<file path="config.mk">
export PLATFORM = ihp-sg13g2
export DESIGN_NAME = ifetch_queue
export DESIGN_NICKNAME = d
export VERILOG_FILES = /design/src/rtl/ifetch_queue.sv
export SDC_FILE = /design/constraint.sdc
export NUM_CORES = 1
export LEC_CHECK = 0
export ABC_AREA = 0
export BUFFER_PORTS_ARGS = -buffer_cell sg13g2_buf_4
export CAP_MARGIN = 20
export CORE_MARGIN = 20
export CORE_UTILIZATION = 35
export CTS_CLUSTER_DIAMETER = 80
export DETAILED_ROUTE_END_ITERATION = 16
export HOLD_SLACK_MARGIN = 0.08
export PLACE_DENSITY = 0.6
export SETUP_SLACK_MARGIN = 0.3
export SLEW_MARGIN = 15
export SYNTH_ARGS = -nofsm -noshare
export SYNTH_HDL_FRONTEND = slang
export SYNTH_SLANG_ARGS = --single-unit
</file>
<file path="constraint.sdc">
create_clock -name clk -period 2.25 [get_ports clk]
set_input_delay 0.225 -clock clk [delete_from_list [all_inputs] [get_ports clk]]
set_output_delay 0.225 -clock clk [all_outputs]
set_load 0.03 [all_outputs]
</file>
<file path="src/rtl/ifetch_queue.sv">
// Tiny86 instruction fetch queue: word-aligned memory reads feed a byte queue presented to the decoder.
// Optional IFETCH_STATS_EN adds saturating redirect/discard counters.
module ifetch_queue #(
    parameter int unsigned DEPTH = 16,
    parameter int unsigned AW    = 32
) (
    input  logic          clk,
    input  logic          rst_n,
    input  logic          redirect_valid,
    input  logic [AW-1:0] redirect_eip,
    output logic          mem_req_valid,
    input  logic          mem_req_ready,
    output logic [AW-1:0] mem_req_addr,
    input  logic          mem_rsp_valid,
    input  logic [31:0]   mem_rsp_data,
    output logic          dec_valid,
    output logic [AW-1:0] dec_eip,
    output logic [119:0]  dec_bytes,
    output logic [4:0]    dec_avail,
    input  logic          dec_consume,
    input  logic [3:0]    dec_instr_len,
    output logic          underflow_err
`ifdef IFETCH_STATS_EN
    ,
    output logic [31:0]   stat_redirects,
    output logic [31:0]   stat_discards
`endif
);

    localparam int unsigned PW = $clog2(DEPTH);
    localparam int unsigned CW = PW + 1;

    typedef enum logic [1:0] {IDLE, RUN, DRAIN} state_t;

    state_t        state, state_nx;
    logic [AW-1:0] fetch_pc;
    logic [1:0]    skip;
    logic          outstanding;
    logic [7:0]    q [DEPTH];
    logic [PW-1:0] head, tail;
    logic [CW-1:0] count;
    logic [CW-1:0] free;
    logic [2:0]    add_len;
    logic          req_fire, rsp_take, rsp_write, consume_ok, consume_bad;

    assign free        = CW'(DEPTH) - count;
    assign add_len     = 3'd4 - {1'b0, skip};
    assign req_fire    = mem_req_valid & mem_req_ready;
    assign rsp_take    = outstanding & mem_rsp_valid;
    assign rsp_write   = rsp_take & (state == RUN) & ~redirect_valid;
    assign consume_ok  = dec_valid & dec_consume & ~redirect_valid &
                         (dec_instr_len != 4'd0) & ({1'b0, dec_instr_len} <= dec_avail);
    assign consume_bad = dec_consume & ~redirect_valid & ~consume_ok;

    always_ff @(posedge clk) begin
        if (!rst_n) state <= IDLE;
        else        state <= state_nx;
    end

    // A request accepted in the redirect cycle still owes a response, so it must be drained.
    always_comb begin
        state_nx = state;
        case (state)
            IDLE:  if (redirect_valid) state_nx = RUN;
            RUN:   if (redirect_valid)
                       state_nx = (req_fire | (outstanding & ~mem_rsp_valid)) ? DRAIN : RUN;
            DRAIN: if (redirect_valid) state_nx = rsp_take ? RUN : DRAIN;
                   else if (rsp_take)  state_nx = RUN;
            default: state_nx = IDLE;
        endcase
    end

    always_comb begin
        mem_req_valid = (state == RUN) & ~outstanding & (free >= CW'(4));
        mem_req_addr  = {fetch_pc[AW-1:2], 2'b00};
        dec_valid     = (state == RUN) & (count != '0);
        dec_avail     = (count > CW'(15)) ? 5'd15 : 5'(count);
        dec_bytes     = '0;
        for (int unsigned i = 0; i < 15; i++) begin
            if (i < 32'(dec_avail)) dec_bytes[8*i +: 8] = q[head + PW'(i)];
        end
    end

    always_ff @(posedge clk) begin
        if (!rst_n) begin
            fetch_pc      <= '0;
            dec_eip       <= '0;
            skip          <= '0;
            outstanding   <= 1'b0;
            head          <= '0;
            tail          <= '0;
            count         <= '0;
            underflow_err <= 1'b0;
        end else begin
            if (consume_bad) underflow_err <= 1'b1;
            if (redirect_valid) begin
                fetch_pc    <= {redirect_eip[AW-1:2], 2'b00};
                dec_eip     <= redirect_eip;
                skip        <= redirect_eip[1:0];
                outstanding <= req_fire | (outstanding & ~mem_rsp_valid);
                head        <= '0;
                tail        <= '0;
                count       <= '0;
            end else begin
                if (req_fire)      outstanding <= 1'b1;
                else if (rsp_take) outstanding <= 1'b0;
                if (req_fire) fetch_pc <= fetch_pc + AW'(4);
                // skip survives a drained response; only a written response consumes it
                if (rsp_write) begin
                    tail <= tail + PW'(add_len);
                    skip <= '0;
                end
                if (consume_ok) begin
                    head    <= head + PW'(dec_instr_len);
                    dec_eip <= dec_eip + AW'(dec_instr_len);
                end
                count <= count + (rsp_write ? CW'(add_len) : '0)
                               - (consume_ok ? CW'(dec_instr_len) : '0);
            end
        end
    end

    always_ff @(posedge clk) begin
        if (rsp_write) begin
            for (int unsigned k = 0; k < 4; k++) begin
                if (k >= {30'd0, skip})
                    q[tail + PW'(k) - PW'(skip)] <= mem_rsp_data[8*k +: 8];
            end
        end
    end

`ifdef IFETCH_STATS_EN
    logic discard;
    assign discard = rsp_take & (redirect_valid | (state == DRAIN));

    always_ff @(posedge clk) begin
        if (!rst_n) begin
            stat_redirects <= '0;
            stat_discards  <= '0;
        end else begin
            if (redirect_valid && stat_redirects != '1) stat_redirects <= stat_redirects + 32'd1;
            if (discard && stat_discards != '1)         stat_discards  <= stat_discards + 32'd1;
        end
    end
`endif

endmodule

</file>
# Word-level counts from Yosys, hierarchy flattened
# Memories as Yosys holds them, arrays and structs flattened. A register that Yosys moved wholly into a read port is not among the register bits.
# Index checks and enable logic that the tools add are counted.
# totals
ff_bits	83
ram_bits	128
input_bits	74
out_inout_bits	192
wordCells	142
mem_count	1
# memory_table
memory	words	width	read_ports	rd_ports_with_merged_regs	write_ports	line	rtl
q	16	8	15	1	4	39	logic [7:0] q [DEPTH];
# op_classes
add_sub_neg	29
magnitude_cmp	21
n_eq_ne	5
n_mux	47
bitwise	20
n_reduce_logical	9
# ops
cell	n
32-bit two-way mux	4
8-bit two-way mux	15
4-bit by 5-bit less-than comparator with 1-bit output, first input constant	7
32-bit by 3-bit adder with 32-bit output, second input constant	1
32-bit by 4-bit adder with 32-bit output	1
4-bit adder, second input constant	7
3-bit by 5-bit less-than comparator with 1-bit output, first input constant	4
4-bit by 2-bit adder with 4-bit output, second input constant	4
4-bit by 3-bit adder with 4-bit output, second input constant	4
2-bit two-way mux	8
4-bit by 2-bit subtractor with 4-bit output	4
1-bit bitwise AND	14
1-bit two-way mux	14
4-bit two-way mux	3
1-bit by 5-bit less-than comparator with 1-bit output, first input constant	2
2-bit by 5-bit less-than comparator with 1-bit output, first input constant	2
4-bit by 1-bit adder with 4-bit output, second input constant	2
2-bit case mux with 3 select lines	1
2-bit nonzero test	3
5-bit by 3-bit adder with 5-bit output	1
5-bit by 3-bit >= comparator with 1-bit output, second input constant	1
5-bit by 4-bit > comparator with 1-bit output, second input constant	1
4-bit by 5-bit <= comparator with 1-bit output	1
5-bit two-way mux	1
other kinds (20)	26

# Longest topological paths before layout
# depth
word_depth	8
depth_mapped	16
depth_no_buf	9

# Worst setup path before layout
# Ideal clock, no wire load.
# synth_timing
kind	reg2reg
start	register count[2]
end	register fetch_pc[31]
arrival_ns	1.830
required_time_ns	2.127
path_slack_ns	0.297
stages_incl_launch_ff	17
period_less_slack_ns	1.953
cell_sequence	dfrbpq_1 > buf_8 > or2_1 > buf_2 > nor3_2 > nor4_2 > buf_8 > nand4_1 > buf_4 > nor4_2 > buf_8 > and4_1 > buf_8 > nand3_1 > buf_2 > or4_1 > nand3b_1
# synth_via
elab_chain_len	5
# synth_lines
element	line	rtl
start, declared	41	logic [CW-1:0] count;
start signal, assigned	117	count <= count + (rsp_write ? CW'(add_len) : '0)
5-bit subtractor	46	assign free = CW'(DEPTH) - count;
5-bit by 3-bit >= comparator with 1-bit output	74	mem_req_valid = (state == RUN) & ~outstanding & (free >= CW'(4));
1-bit bitwise AND	74	
1-bit bitwise AND	48	assign req_fire = mem_req_valid & mem_req_ready;
2-bit nonzero test (no line)	n/a	
end signal, assigned	97	fetch_pc <= {redirect_eip[AW-1:2], 2'b00};
end signal, assigned	107	if (req_fire) fetch_pc <= fetch_pc + AW'(4);
end, declared	36	logic [AW-1:0] fetch_pc;
# Every way passes these cells.
# A chain may end at the register's enable or synchronous reset.

==> qor.json <==
{
  "synth.top_cells.by_count": "sg13g2_mux2_1, sg13g2_nor2_1, sg13g2_buf_1",
  "max_stage_delay_cell_worst_path": "sg13g2_nand2_1",
  "final_layout_size_suffix_gt1_frac": 0.236,
  "die_area_mm2": 0.147,
  "holdCritPathClass": "input port to flop",
  "yosys_register_bits": 213,
  "required_ps": 2410,
  "tritoncts_clock_tree": "built",
  "dpl_cell_area_mm2": 0.0462,
  "avgSynthCellArea_um2": 14.7,
  "synthToLayoutAreaGrowth_pct": 25.9,
  "nWellTaps": 0,
  "antenna_found_initial": 0,
  "number_of_global_route_vias_before_repair": 22071,
  "fin_ws_ps": 268,
  "post-place-ws_ps": 64.3,
  "std_cell_rows": 89,
  "place.detailed.hpwl_mm": 105,
  "synthCells": 2795,
  "final_period_minus_worst_setup_slack_ps": 1980,
  "grt_overflow": 0,
  "timing_worst_slew_pin_value_ps": 613,
  "totalPowerFinal_mw": 11.2,
  "outcome": "completed",
  "worst_setup_path_end_kind": "flop",
  "fin_skew_ps": 24.2,
  "post_cts_hold_buffer_count": 0,
  "drv_fanout": 0,
  "number_of_h_tree_levels": 3,
  "post-synth-top-area-cell": "sg13g2_mux2_1",
  "final_cell_count_no_fill": 3413,
  "worst_ep_arrival_time_ps": 2150,
  "clock-sinks": 213,
  "initial_core_util": 0.357,
  "gpl.final_weighted_congestion": 0.594,
  "largest_fanout_on_the_critical_path": 8,
  "synth.lib_cells_used.distinct": 40,
  "first_pass_grt_wire_length_mm": 176,
  "die_w_um": 383,
  "crit_path_start_kind": "flop",
  "routedWlPerCell_um": 37.1,
  "cts-root-to-sink-buffers": 3,
  "wirelength_mm": 127,
  "vias": 22726,
  "slew_viol_final": 0,
  "viasPerCell": 6.66,
  "yosysTopAreaCellShare": 0.296,
  "boundaryPins": 266,
  "setup.worst_path.class": "flop to flop",
  "place.port_buffers": 262,
  "holdWs_ps": 136,
  "clkLatencyLatePin_ps": 280,
  "antennaDiodeCount": 0,
  "max_freq_ghz": 0.505,
  "grt_setup_unrepaired": "yes",
  "synth_top_cells_by_area": "sg13g2_mux2_1, sg13g2_dfrbpq_1, sg13g2_nor2_1",
  "finalHoldViolations": 0,
  "final.setup.tns_ps": 0,
  "setup_violations": 0,
  "cts.root.buffer_cell": "sg13g2_buf_16",
  "path_delay_family": "simple AND/OR/NAND/NOR gates",
  "critical_path_buf_inv_count": 2,
  "detail_route.first_pass.iterations": 5,
  "design.core.area_mm2": 0.115,
  "maximum_resistive_drop_on_vdd_uv": 5190,
  "power.density_cell_area_mw_per_mm2": 216,
  "drt_drc_violations_left": 0,
  "syn-cell-area_mm2": 0.0411,
  "finish.instance_area_mm2": 0.0518,
  "final_nets": 3481,
  "synth-warning-count": 1,
  "yosysMostFrequentCell": "sg13g2_mux2_1",
  "final_core_occ": 0.450,
  "post-place-cells": 3266,
  "drtAntennaViolNets": 0,
  "layout_worst_path_cycle_share": 0.881,
  "die-height_um": 383,
  "cell_by_cell_listing_of_the_critical_path": "nand2b_2 > o21ai_1 > nand3_1 > buf_1 > a21oi_2 > nand2_1 > buf_1 > nor2_1 > a21oi_1 > o21ai_1 > mux2_1",
  "drt_iter0_drc": 1606,
  "worst_setup_hold_path_clk_slew_ps": 20,
  "delay_contributed_by_the_slowest_stage_of_the_critical_path_ps": 220,
  "globalRouteTotalUtil": 0.106,
  "max_cap_violations": 0,
  "maximum_number_of_pins_on_one_net_before_global_route_repair": 9,
  "timing.slew.headroom": 0.756,
  "leakagePower_nw": 4310,
  "seq_area_frac_synth": 0.254,
  "cts_buffers": 38,
  "postSynth.topFlopCell": "sg13g2_dfrbpq_1"
}
[report_power, final]
group | switching [mW] | internal (mW) | total (mW)
Clock | 1.30 | 2.84 | 4.15
Combinational | 0.816 | 0.695 | 1.51
Sequential | 0.166 | 5.38 | 5.55
[worst reg2reg max path, stage by stage, from the launching register on]
cell             delay (ps)
sg13g2_dfrbpq_2         210
sg13g2_nand2b_2         140
sg13g2_o21ai_1          210
sg13g2_nand3_1          210
sg13g2_buf_1            120
sg13g2_a21oi_2          130
sg13g2_nand2_1          230
sg13g2_buf_1            200
sg13g2_nor2_1            80
sg13g2_a21oi_1           70
sg13g2_o21ai_1          160
sg13g2_mux2_1           120
[per-layer routing]
layer,GRT usage,part of all wire,vias up,wire [um]
Metal5,0.000323,0.0021,-,272
Metal4,0.00727,0.064,22,8130
Metal3,0.183,0.47,928,59500
Metal2,0.240,0.46,10832,58800
Metal1,-,-,10944,-
[cell families after synthesis]
kind of cell / synth area share
flops: 0.254
compound gates: 0.102
mux: 0.343
simple gates: 0.187
xor+xnor: 0.0258
buf+inv: 0.0887
other cells: 0.000353
[registers in the layout, summed over array words and instances (netlist names), 2 cells and up, named ones only]
| signal | count |
|---|---|
| count | 5 |
| dec_eip | 32 |
| fetch_pc | 30 |
| head | 4 |
| q | 128 |
| skip | 2 |
| state | 2 |
| tail | 4 |
[placed cells by master, fill, tap and decap left out, types with 6 or more instances in the layout]
cell type / n
sg13g2_mux2_1: 609
sg13g2_buf_1: 283
sg13g2_nor2_1: 278
sg13g2_buf_4: 266
sg13g2_tiehi: 213
sg13g2_dfrbpq_1: 200
sg13g2_a21oi_1: 160
sg13g2_o21ai_1: 157
sg13g2_nand2_1: 154
sg13g2_buf_2: 97
sg13g2_nor3_2: 89
sg13g2_nor2_2: 83
sg13g2_buf_8: 79
sg13g2_inv_1: 63
sg13g2_mux2_2: 63
sg13g2_and2_1: 57
sg13g2_buf_16: 55
sg13g2_mux4_1: 50
sg13g2_xnor2_1: 47
sg13g2_nand3_1: 46
sg13g2_nor3_1: 44
sg13g2_a221oi_1: 39
sg13g2_a22oi_1: 31
sg13g2_nor2b_1: 29
sg13g2_or2_1: 28
sg13g2_xor2_1: 26
sg13g2_nand4_1: 23
sg13g2_a21o_1: 20
sg13g2_a21oi_2: 16
sg13g2_nand2b_1: 15
sg13g2_dfrbpq_2: 13
sg13g2_nand2_2: 11
sg13g2_nor2b_2: 8
sg13g2_nor4_2: 8
sg13g2_and3_1: 7
sg13g2_nor4_1: 7
sg13g2_nand3b_1: 6
sg13g2_or3_1: 6
[final cells by class]
| class | count | area [um^2] |
|---|---|---|
| multi-input cells | 2139 | 28300 |
| clock buffers | 44 | 2000 |
| flip-flops and latches | 213 | 10500 |
| tie cells | 216 | 1570 |
| inverters | 63 | 347 |
| clock inverters | 2 | 10.9 |
| fillers | 6936 | 63300 |
| repair buffers | 736 | 9160 |
[what timing repair did]
item,4_1_cts,5_1_grt
pin swaps,17,63
resized for setup,144,404
endpoints found under the setup margin,199,292
gates cloned,0,0
setup buffers,24,77
[final timing paths]
| path | startpoint | to | slack, ps | cells after the start |
|---|---|---|---|---|
| worst min register to register | underflow_err$_SDFFE_PN0P_ | underflow_err$_SDFFE_PN0P_ | 310 | 2 |
| worst max-delay path | skip[0]$_SDFFE_PN0P_ | q[1][4]$_DFFE_PP_ | 270 | 11 |
| worst min-delay path | rst_n | fetch_pc[30]$_SDFFE_PN0P_ | 140 | 3 |
| worst max register to register | skip[0]$_SDFFE_PN0P_ | q[1][4]$_DFFE_PP_ | 270 | 11 |
(Power assumes the default switching activity.)
